### config.mk
export PLATFORM = ihp-sg13g2
export DESIGN_NAME = bus_arbiter
export DESIGN_NICKNAME = d
export VERILOG_FILES = /design/src/rtl/bus_arb_pkg.sv /design/src/rtl/bus_arbiter.sv
export SDC_FILE = /design/constraint.sdc
export NUM_CORES = 1
export LEC_CHECK = 0
export BUFFER_PORTS_ARGS = -buffer_cell sg13g2_buf_2
export CORE_AREA = 17 17 80 83
export CTS_BUF_LIST = sg13g2_buf_8 sg13g2_buf_16
export DETAILED_ROUTE_END_ITERATION = 12
export DIE_AREA = 0 0 97 100
export GPL_TIMING_DRIVEN = 0
export HOLD_SLACK_MARGIN = 0.08
export PLACE_DENSITY = 0.65
export SYNTH_ARGS = -nofsm -noshare
export SYNTH_HDL_FRONTEND = slang
export SYNTH_SLANG_ARGS = --single-unit
### constraint.sdc
create_clock -name Clk -period 0.95 [get_ports Clk]
set_input_delay 0.19 -clock Clk [delete_from_list [all_inputs] [get_ports Clk]]
set_output_delay 0.19 -clock Clk [all_outputs]
set_load 0.1 [all_outputs]
### src/rtl/bus_arb_pkg.sv
// ---------------------------------------------------------------------------
// bus_arb_pkg
// Shared types for the CPU/DMA shared-RAM bus arbiter.
//   state_t : arbiter FSM states (IDLE, CPU_GNT, DMA_GNT, TURN)
//   owner_t : which master held the bus most recently (CPU, DMA)
// ---------------------------------------------------------------------------
package bus_arb_pkg;

    typedef enum logic [1:0] {
        IDLE    = 2'd0,
        CPU_GNT = 2'd1,
        DMA_GNT = 2'd2,
        TURN    = 2'd3
    } state_t;

    typedef enum logic {
        CPU = 1'b0,
        DMA = 1'b1
    } owner_t;

endpackage

### src/rtl/bus_arbiter.sv
// ---------------------------------------------------------------------------
// bus_arbiter
// Two-master (CPU, DMA) arbiter for a shared RAM bus. Grants come from a
// registered FSM, and ties go to the master that was not served last. A burst
// counter stops one master from holding the bus for more than MAX_BURST
// consecutive cycles while the other master is waiting. Every handover passes
// through a one-cycle TURN gap in which the bus is idle.
//
// Ports
//   Clk, Rst                       clock, synchronous active-high reset
//   Cpu_bus_req / Dma_bus_req      bus requests
//   Cpu_* / Dma_* address, strobes, write data from each master
//   Cpu_bus_grant / Dma_bus_grant  registered grants (mutually exclusive)
//   Address, Cs, Wr_en, Oe,
//   Databus_out                    owner's bus signals, zero when no owner
//   Burst_preempt                  one-cycle pulse when the burst limit
//                                  revokes a grant
// ---------------------------------------------------------------------------
module bus_arbiter
    import bus_arb_pkg::*;
#(
    parameter int ADDR_W    = 8,
    parameter int DATA_W    = 8,
    parameter int MAX_BURST = 16
) (
    input  logic              Clk,
    input  logic              Rst,
    input  logic              Cpu_bus_req,
    input  logic [ADDR_W-1:0] Cpu_address,
    input  logic              Cpu_cs,
    input  logic              Cpu_wr_en,
    input  logic              Cpu_oe,
    input  logic [DATA_W-1:0] Cpu_data_out,
    input  logic              Dma_bus_req,
    input  logic [ADDR_W-1:0] Dma_address,
    input  logic              Dma_cs,
    input  logic              Dma_wr_en,
    input  logic              Dma_oe,
    input  logic [DATA_W-1:0] Dma_data_out,
    output logic              Cpu_bus_grant,
    output logic              Dma_bus_grant,
    output logic [ADDR_W-1:0] Address,
    output logic              Cs,
    output logic              Wr_en,
    output logic              Oe,
    output logic [DATA_W-1:0] Databus_out,
    output logic              Burst_preempt
);

    // The counter only needs to reach MAX_BURST-1, where it saturates.
    localparam int               CNT_W   = $clog2(MAX_BURST);
    localparam logic [CNT_W-1:0] CNT_MAX = CNT_W'(MAX_BURST - 1);

    state_t           state_q,     state_d;
    owner_t           lastOwner_q, lastOwner_d;
    logic [CNT_W-1:0] burstCnt_q,  burstCnt_d;
    logic             preempt_q,   preempt_d;

    // State register. Reset returns to IDLE immediately, so a grant that is
    // active when reset arrives is dropped without passing through TURN.
    always_ff @(posedge Clk) begin
        if (Rst) begin
            state_q     <= IDLE;
            lastOwner_q <= CPU;
            burstCnt_q  <= '0;
            preempt_q   <= 1'b0;
        end else begin
            state_q     <= state_d;
            lastOwner_q <= lastOwner_d;
            burstCnt_q  <= burstCnt_d;
            preempt_q   <= preempt_d;
        end
    end

    // Next-state logic. IDLE and TURN make the same grant decision. TURN is
    // left after exactly one cycle because it never selects itself.
    // lastOwner is updated when a grant is entered. After reset it reads CPU,
    // so the first tie goes to DMA.
    always_comb begin
        state_d     = state_q;
        lastOwner_d = lastOwner_q;
        burstCnt_d  = burstCnt_q;
        preempt_d   = 1'b0;

        case (state_q)
            IDLE, TURN: begin
                state_d = IDLE;
                if (Dma_bus_req && (!Cpu_bus_req || lastOwner_q == CPU)) begin
                    state_d     = DMA_GNT;
                    lastOwner_d = DMA;
                    burstCnt_d  = '0;
                end else if (Cpu_bus_req) begin
                    state_d     = CPU_GNT;
                    lastOwner_d = CPU;
                    burstCnt_d  = '0;
                end
            end
            CPU_GNT: begin
                // A voluntary release takes priority over a burst preemption.
                if (!Cpu_bus_req) begin
                    state_d = TURN;
                end else if (burstCnt_q == CNT_MAX && Dma_bus_req) begin
                    state_d   = TURN;
                    preempt_d = 1'b1;
                end else if (burstCnt_q != CNT_MAX) begin
                    burstCnt_d = burstCnt_q + 1'b1;
                end
            end
            DMA_GNT: begin
                if (!Dma_bus_req) begin
                    state_d = TURN;
                end else if (burstCnt_q == CNT_MAX && Cpu_bus_req) begin
                    state_d   = TURN;
                    preempt_d = 1'b1;
                end else if (burstCnt_q != CNT_MAX) begin
                    burstCnt_d = burstCnt_q + 1'b1;
                end
            end
            default: begin
                state_d = IDLE;
            end
        endcase
    end

    assign Cpu_bus_grant = (state_q == CPU_GNT);
    assign Dma_bus_grant = (state_q == DMA_GNT);
    assign Burst_preempt = preempt_q;

    // Bus mux. It passes the owner's signals through combinationally and
    // drives the bus quiet (all zero) in IDLE and TURN.
    always_comb begin
        Address     = '0;
        Cs          = 1'b0;
        Wr_en       = 1'b0;
        Oe          = 1'b0;
        Databus_out = '0;
        if (state_q == CPU_GNT) begin
            Address     = Cpu_address;
            Cs          = Cpu_cs;
            Wr_en       = Cpu_wr_en;
            Oe          = Cpu_oe;
            Databus_out = Cpu_data_out;
        end else if (state_q == DMA_GNT) begin
            Address     = Dma_address;
            Cs          = Dma_cs;
            Wr_en       = Dma_wr_en;
            Oe          = Dma_oe;
            Databus_out = Dma_data_out;
        end
    end

endmodule

* After elaboration in Yosys (flattened, before gate mapping)
Index checks and enable logic that the tools add are counted.
** Cells by class
- Bitwise operators :: 1
- Add/sub/neg operators :: 1
- Equality and inequality tests :: 12
- Muxes and demuxes :: 32
- Reductions and logical operators :: 11
** Operator list (number)
- 8-bit 2-to-1 mux :: 4
- 4-bit 2-to-1 mux :: 7
- 1-bit 2-to-1 mux :: 13
- 4-bit one-hot mux with 3 select lines :: 1
- 2-bit 2-to-1 mux :: 5
- 2-bit != test (second input constant) :: 4
- 3-bit by 2-bit != test with 1-bit output (second input constant) :: 2
- 2-bit one-hot mux with 3 select lines :: 1
- 5-bit AND reduction :: 1
- 4-bit by 1-bit adder with 4-bit output (second input constant) :: 1
- 2-bit == test (second input constant) :: 2
- 4-bit == test (second input constant) :: 1
- 4-bit != test (second input constant) :: 1
- 2-bit AND reduction :: 2
- 1-bit logical AND :: 3
- 3-bit != test (second input constant) :: 1
- 2-bit by 1-bit == test with 1-bit output (second input constant) :: 1
- 2-bit zero test :: 1
- 1-bit one-hot mux with 2 select lines :: 1
- 2-bit nonzero test :: 1
- 2-bit OR reduction :: 1
- 1-bit zero test :: 1
- 1-bit logical OR :: 1
- 1-bit NOT :: 1
** Storage, ports and cells
- Register bits :: 8
- Input port bits :: 42
- Output and inout port bits :: 22
- Logic and storage cells :: 61

* Longest topological paths before layout
Gate-level depths: netlist of the first run.
- Word-level depth :: 5
- Depth in mapped cells :: 5
- Mapped depth without buffers :: 5

* Least setup slack after synthesis of the first run
OpenSTA, ideal clock, no wires.
- Kind :: register -> output
- Start :: register state_q[0]
- End :: output port Address[1]
- Arrival time :: 1.308 ns
- Slack :: -0.548 ns
- Cell stages (with the launch flop) :: 6
- Path through :: dfrbpq_1 > nor2b_2 > buf_8 > buf_1 > a22oi_1 > inv_1
** RTL lines
- from (decl) :: line bus_arbiter.sv:54 : state_t state_q, state_d;
- from (signal assigned) :: line bus_arbiter.sv:68 : state_q <= state_d;
- 2-bit by 1-bit == test with 1-bit output
- net Cpu_bus_grant :: line bus_arbiter.sv:40 : output logic Cpu_bus_grant,
- 8-bit 2-to-1 mux :: line bus_arbiter.sv:137 : if (state_q == CPU_GNT) begin
- to (decl) :: line bus_arbiter.sv:42 : output logic [ADDR_W-1:0] Address,
The timed path passes the listed nets, and every way through them passes these cells.

* Worst setup path after layout of the first run
- Start :: register state_q[0]
- End :: register burstCnt_q[1]
** On the way
- Word-level cells in the longest chain between the ends :: 4
** RTL lines
- 2-bit == test or 2-bit zero test (tied branches) :: line bus_arbiter.sv:85 : case (state_q)
- 2-bit OR reduction :: line bus_arbiter.sv:85
- 3-bit != test (no line)
- 5-bit AND reduction (no line)
- to (signal assigned) :: line bus_arbiter.sv:70 : burstCnt_q <= burstCnt_d;
- to (decl) :: line bus_arbiter.sv:56 : logic [CNT_W-1:0] burstCnt_q, burstCnt_d;
Parallel ways exist; a longest one is shown, timed or not.
A chain may end at the register's enable or synchronous reset.

==> flow_summary.rst, run 1 <==
.. list-table::
   :header-rows: 1

   * - Metric
     - Value
   * - GR Overflow Total
     - 0
   * - Crit-path leading delay family
     - compound AO/OA/AOI/OAI gates
   * - Leakage power
     - 94.8 nW
   * - Cts hold-fix bufs
     - 0
   * - Syn Std Cell Area
     - 1250 um^2
   * - Post-route insts no fill
     - 187
   * - Overall global routing resource usage
     - 7.63%
   * - Worst hold path class
     - in2reg
   * - Final WL
     - 5380 um
   * - IO Pins
     - 64
   * - Filler cell count
     - 133
   * - Port bufs
     - 62
   * - Metal3 wirelength from detailed routing
     - 2210 um
   * - DRC violations left
     - 0
   * - Number of tap cells added at floorplan
     - 0
   * - Ratio of total power to cell area
     - 933 nW/um^2
   * - Via Count
     - 1106
   * - Share of the core filled with cells in the final layout
     - 82.1%
   * - Endpoints failing hold
     - 0
   * - Startpoint-to-endpoint class of the critical path
     - reg2reg
   * - CP max-delay cell
     - sg13g2_dfrbpq_2
   * - Commonest non-fill, non-tap cells in the layout
     - sg13g2_buf_2, sg13g2_buf_16, sg13g2_inv_4, sg13g2_a22oi_1, sg13g2_buf_8
   * - Number of diodes added for antenna fixing
     - 0
   * - Sum of net half-perimeters after detailed placement
     - 3500 um
   * - Synthesis-stage register bit count
     - 8
   * - Fraction of final layout cells sized beyond drive strength 1
     - 56.1%
   * - Arrival time at the worst endpoint
     - 1.13 ns
   * - Number of search-and-repair iterations in the first detailed-routing pass
     - 4
   * - Peak Freq
     - 0.886 GHz
   * - Final antenna-violating net count
     - 0
   * - Worst setup EP type
     - register
   * - CP bufs+invs
     - 3
   * - Number of sinks driven by the clock tree
     - 8
   * - Via count of the first global-routing pass
     - 1023
   * - Warnings from Yosys
     - 1
   * - Core area
     - 3770 um^2
   * - Final setup slack of the worst path
     - -0.179 ns
   * - Gate count of the mapped netlist
     - 103
   * - Required time of the worst setup path
     - 0.95 ns
   * - Most Frequent Cell on Critical Path
     - sg13g2_buf_8
   * - Pins over their fanout limit
     - 0
   * - Post-layout nets
     - 231
   * - Minimum clock period
     - 1.13 ns
   * - Initial Utilization
     - 33.2%
   * - Slew of the pin with the lowest slew margin
     - 0.304 ns
   * - Number of levels in the clock H-tree
     - 1
   * - Launch point of the critical path
     - state_q[0]$_SDFFE_PP0P_
   * - TritonCTS clock tree
     - done
   * - Placement row count
     - 16
   * - Critical path, cell by cell
     - nor2b_2 -> buf_8 -> buf_1 -> buf_8 -> a22oi_1 -> o21ai_1 -> and3_1
   * - Origin of the worst min-delay path
     - Cpu_bus_req
   * - Largest net degree at the start of global routing
     - 9
   * - Rel. slew slack
     - 87.9%
   * - Global-route wire length before repair
     - 7630 um
   * - Sequential element share of the synthesized area
     - 31.3%
   * - Clock tree buffer depth
     - 2
   * - Starting DRT DRC Count
     - 110
   * - Result of the run
     - finished, violations left
   * - Area delta synth->final
     - 148%
   * - Area of the die
     - 9700 um^2
   * - Setup violators final
     - 24
   * - Initial antenna violation count
     - 0
   * - Most common library cell in the layout ignoring fill and taps
     - sg13g2_buf_2
   * - Share of the clock period used by the worst path
     - 119%
   * - Cts bufs inserted
     - 3
   * - Length of routed wiring on Metal2
     - 2910 um
   * - Max VDD drop
     - 0.00604 V
   * - X dimension of the die
     - 97 um
   * - Max-cap violation count
     - 0
   * - Post-placement cell count
     - 177
   * - Ratio of routed vias to standard cells
     - 5.91
   * - DR WL Metal4
     - 249 um
   * - Floorplan die height
     - 100 um
   * - Latest clock arrival within the worst-skew pair
     - 0.12 ns
   * - Distinct cell type count after synthesis
     - 25
   * - Failing checks
     - negative setup slack
   * - Clock slew at the register clock pins of the worst setup and hold paths
     - 0.02 ns
   * - Unrepaired setup endpoints after global routing
     - yes
   * - Clock Root Buffer
     - sg13g2_buf_8
   * - Startpoint of the most critical register-to-register path
     - state_q[0]$_SDFFE_PP0P_
   * - GP Congestion
     - 0.608
   * - Max-slew violation count
     - 0
   * - Routed wirelength normalized by instance count
     - 28.8 um
   * - Critical path fanouts, max
     - 6
   * - Category of the worst setup path launch point
     - register
   * - Average size of a mapped cell
     - 12.2 um^2
   * - Setup clock skew after layout
     - 0.00240 ns
   * - Slowest stage delay, CP
     - 0.18 ns
## through the flow
| step | hold slack, ns | power [mW] | instance area, um^2 | setup slack, ns | setup TNS, ns |
|---|---|---|---|---|---|
| after global placement | 0.297 | 1.72 | 2000 | -0.156 | -2.22 |
| final | 0.262 | 2.89 | 3100 | -0.179 | -3.31 |
| after global routing | 0.279 | 2.97 | 3100 | -0.227 | -4.28 |
| after detailed placement | 0.302 | 1.74 | 2040 | -0.304 | -4.69 |
| after floorplan | 0.246 | 1.48 | 1440 | 0.0226 | 0 |
| after CTS | 0.245 | 2.79 | 2990 | -0.146 | -2.90 |
## area by class of cell
cell class	count	area [um^2]	share of cell area (%)
buffer	6	171	5.50
clock buffer	3	70.8	2.28
inverter	25	245	7.90
multi-input combinational	63	682	22.0
sequential	8	396	12.8
tie	8	58.1	1.87
timing repair buffer	74	1480	47.7
## synthesized netlist by cell type (all sizes together)
| master | instances | area [um^2] |
|---|---|---|
| nor3 | 4 | 36.3 |
| nor2 | 2 | 14.5 |
| and2 | 1 | 9.07 |
| a21oi | 4 | 36.3 |
| nor4 | 2 | 21.8 |
| nand2 | 9 | 65.3 |
| xnor2 | 1 | 14.5 |
| nand3 | 2 | 18.1 |
| nand4 | 3 | 32.7 |
| buf | 6 | 61.7 |
| dfrbpq | 8 | 392 |
| a22oi | 20 | 217 |
| nand2b | 1 | 14.5 |
| or4 | 1 | 14.5 |
| a221oi | 4 | 58.1 |
| o21ai | 4 | 36.3 |
| tiehi | 1 | 7.26 |
| inv | 25 | 138 |
| a21o | 2 | 25.4 |
| and3 | 1 | 12.7 |
| or3 | 1 | 12.7 |
| nor2b | 1 | 12.7 |
## final timing paths
check / end / depth (start not counted) / slack [ns]
setup / recovery: burstCnt_q[1]$_SDFFE_PP0P_ / 7 / -0.18
hold / removal: Burst_preempt$_SDFF_PP0_ / 3 / 0.26
setup reg to reg: burstCnt_q[1]$_SDFFE_PP0P_ / 7 / -0.18
hold reg to reg: lastOwner_q$_SDFFE_PP0P_ / 2 / 0.31
## kinds of logic (layout without fill, tap and decap cells)
group	count (synthesis)	count (layout)	share of synthesized area, %
XOR/XNOR	1	1	1.16
buffers and inverters	31	108	16.0
AND/OR/NAND/NOR	28	28	21.2
other	1	8	0.580
flip-flops	8	8	31.3
AO/OA/AOI/OAI	34	34	29.8
## worst register-to-register path: cells and delay by family (launching register included)
family | cells | stage delay, ns
buffers and inverters | 3 | 0.25
DFF | 1 | 0.18
and+or+nand+nor | 2 | 0.26
AOI/OAI and AO/OA | 2 | 0.30
## metal layers
layer	vias to the layer above	part of all wire, %	global-route usage (%)
Metal1	531	-	-
Metal2	524	54	21.5
Metal3	49	41	10.2
Metal4	2	4.6	0.693
Metal5	-	0.056	0
## registers in the layout, indices dropped and copies added (netlist names)
register       flops
burstCnt_q         4
lastOwner_q        1
Burst_preempt      1
state_q            2
## where the power goes
group          internal, mW  switching [mW]
combinational         0.982            1.06
sequential            0.503          0.0212
clock                 0.232          0.0938
total                  1.72            1.17
## timing repair
action | in CTS | in global routing
resized for setup | 75 | 13
setup buffers | 4 | 3
endpoints found under the setup margin | 21 | 28
pin swaps | 19 | 12
Power figures use the tool's default switching activity.
==> run 2, diff against run 1 <==
Settings changed: CORE_AREA 17 17 80 83 to 18 18 81 84, DIE_AREA 0 0 97 100 to 0 0 99 102, PLACE_DENSITY 0.65 to 0.75.
==> run 2 against run 1 <==
  * The flow still finishes with violations (negative setup slack)
  * Highest routed layer is now Metal4
  * Design area grew 0.76%
  * Final cell count is 1.1% higher
  * Wire length down 1.9%
  * Power about the same
  * Critical endpoint unchanged
  * Combinational power barely moved
  * Register-to-register slack about the same
  * Via count is 5.2% lower
  * Flip-flop and latch count did not move
  * Clock power decreased by 2%
  * First-iteration DRC count is 7.3% lower
  * Worst hold slack worse by 0.011 ns
==> flow_summary.rst, run 2 (same netlist as run 1, synthesis figures left out) <==
.. list-table::
   :header-rows: 1

   * - Metric
     - Value
   * - Filler cell count
     - 146
   * - Area of the die
     - 10100 um^2
   * - Share of the core filled with cells in the final layout
     - 77.9%
   * - Most common library cell in the layout ignoring fill and taps
     - sg13g2_buf_2
   * - Startpoint-to-endpoint class of the critical path
     - reg2reg
   * - Clock slew at the register clock pins of the worst setup and hold paths
     - 0.02 ns
   * - Clock tree buffer depth
     - 2
   * - Worst hold path class
     - in2reg
   * - Result of the run
     - finished, violations left
   * - Metal3 track demand over resource in global routing
     - 11.7%
   * - Number of levels in the clock H-tree
     - 1
   * - Clock Root Buffer
     - sg13g2_buf_8
   * - Number of tap cells added at floorplan
     - 0
   * - Setup clock skew after layout
     - 0.00139 ns
   * - GRT Max-Usage Layer
     - Metal2
   * - Number of sinks driven by the clock tree
     - 8
   * - Max-cap violation count
     - 0
   * - Peak Freq
     - 0.889 GHz
   * - Unrepaired setup endpoints after global routing
     - yes
   * - IO Pins
     - 64
   * - Overall global routing resource usage
     - 6.93%
   * - Ratio of routed vias to standard cells
     - 5.55
   * - Starting DRT DRC Count
     - 102
   * - DRC violations left
     - 0
   * - Area delta synth->final
     - 149%
   * - Number of diodes added for antenna fixing
     - 0
   * - Leakage power
     - 110 nW
   * - Initial antenna violation count
     - 0
   * - Final setup slack of the worst path
     - -0.175 ns
   * - Failing checks
     - negative setup slack
   * - Final WL
     - 5280 um
   * - Core area
     - 4010 um^2
   * - TritonCTS clock tree
     - done
   * - Endpoints failing hold
     - 0
   * - Minimum clock period
     - 1.13 ns
   * - Category of the worst setup path launch point
     - register
   * - GR Overflow Total
     - 0
   * - Sum of net half-perimeters after detailed placement
     - 3670 um
   * - Pre-CTS setup slack
     - -0.300 ns
   * - X dimension of the die
     - 99 um
   * - Setup violators final
     - 24
   * - Rel. slew slack
     - 89.8%
   * - Via count of the first global-routing pass
     - 1032
   * - Initial Utilization
     - 31.2%
   * - Register with the most flip-flops
     - burstCnt_q
   * - Placement row count
     - 17
   * - Largest registers
     - burstCnt_q: 4 flops, state_q: 2 flops
   * - Max VDD drop
     - 0.0109 V
   * - Max-slew violation count
     - 0
   * - Commonest non-fill, non-tap cells in the layout
     - sg13g2_buf_2, sg13g2_buf_16, sg13g2_inv_4, sg13g2_a22oi_1, sg13g2_buf_8
   * - Metal4 Resource Use GR
     - 0%
   * - Fraction of final layout cells sized beyond drive strength 1
     - 56.1%
   * - Floorplan die height
     - 102 um
   * - Required time of the worst setup path
     - 0.95 ns
   * - Cts hold-fix bufs
     - 0
   * - Arrival time at the worst endpoint
     - 1.13 ns
   * - Worst setup EP type
     - register
   * - Total power draw
     - 2.89 mW
   * - Latest clock arrival within the worst-skew pair
     - 0.12 ns
   * - Slew of the pin with the lowest slew margin
     - 0.255 ns
   * - Post-layout nets
     - 233
   * - Cts bufs inserted
     - 3
   * - GP Congestion
     - 0.600
   * - Port bufs
     - 62
   * - Number of search-and-repair iterations in the first detailed-routing pass
     - 4
   * - Critical path fanouts, max
     - 4
   * - Share of the clock period used by the worst path
     - 118%
   * - Pins over their fanout limit
     - 0
   * - Routed wirelength normalized by instance count
     - 27.9 um
   * - Ratio of total power to cell area
     - 926 nW/um^2
   * - Metal2 Usage GRT
     - 16.5%
   * - Number of flip-flops in the largest register
     - 4
   * - Global-route wire length before repair
     - 7420 um
   * - Largest net degree at the start of global routing
     - 9
   * - Final antenna-violating net count
     - 0
   * - Via Count
     - 1049
## run 2: changes by cell type in the layout (fill, tap and decap cells not counted), sizes merged
cell	previous run	this run
buf	83	85
## run 2: path summary, 6_finish.rpt
path,startpoint,to,slack (ns),cells past startpoint
max reg2reg,state_q[0]$_SDFFE_PP0P_,burstCnt_q[1]$_SDFFE_PP0P_,-0.18,7
min reg2reg,lastOwner_q$_SDFFE_PP0P_,lastOwner_q$_SDFFE_PP0P_,0.31,2
max,state_q[0]$_SDFFE_PP0P_,burstCnt_q[1]$_SDFFE_PP0P_,-0.18,7
min,Rst,state_q[0]$_SDFFE_PP0P_,0.25,2
## run 2: power breakdown
group	switching, mW	total [mW]	internal [mW]
sequential	0.0213	0.526	0.505
clock	0.0893	0.321	0.232
combinational	1.05	2.05	0.995
total	1.16	2.89	1.73
## run 2: cell type report
cell class | instances | area, um^2 | area share [%]
buffer | 5 | 147 | 4.71
clock buffer | 3 | 70.8 | 2.27
inverter | 25 | 245 | 7.84
multi-input combinational | 63 | 679 | 21.7
sequential | 8 | 397 | 12.7
tie | 8 | 58.1 | 1.86
timing repair buffer | 77 | 1530 | 48.9
## run 2: critical path, stage by stage (launching register included)
cell	delay, ns
sg13g2_dfrbpq_2	0.18
sg13g2_nor2b_2	0.11
sg13g2_buf_8	0.09
sg13g2_buf_1	0.09
sg13g2_buf_8	0.08
sg13g2_a22oi_1	0.14
sg13g2_o21ai_1	0.14
sg13g2_and3_1	0.15
## run 2: repair_timing
action	CTS	global route
pin swaps	16	16
setup buffers	6	4
endpoints found under the hold margin	0	0
setup endpoints to repair	21	27
resized for setup	77	12
## run 2: layer usage
layer   routed length [um]  vias up
Metal5                   0        -
Metal1                   -      535
Metal3                2580       51
Metal2                2390      463
Metal4                 303        0
## run 2: per-stage QoR
step	area, um^2	cells	setup TNS, ns	hold WS (ns)
after floorplan	1440	110	0	0.246
after global placement	2000	172	-1.95	0.300
after detailed placement	2040	177	-4.77	0.299
after CTS	3010	186	-2.63	0.241
after global routing	3120	189	-4.23	0.256
final	3120	189	-3.10	0.251
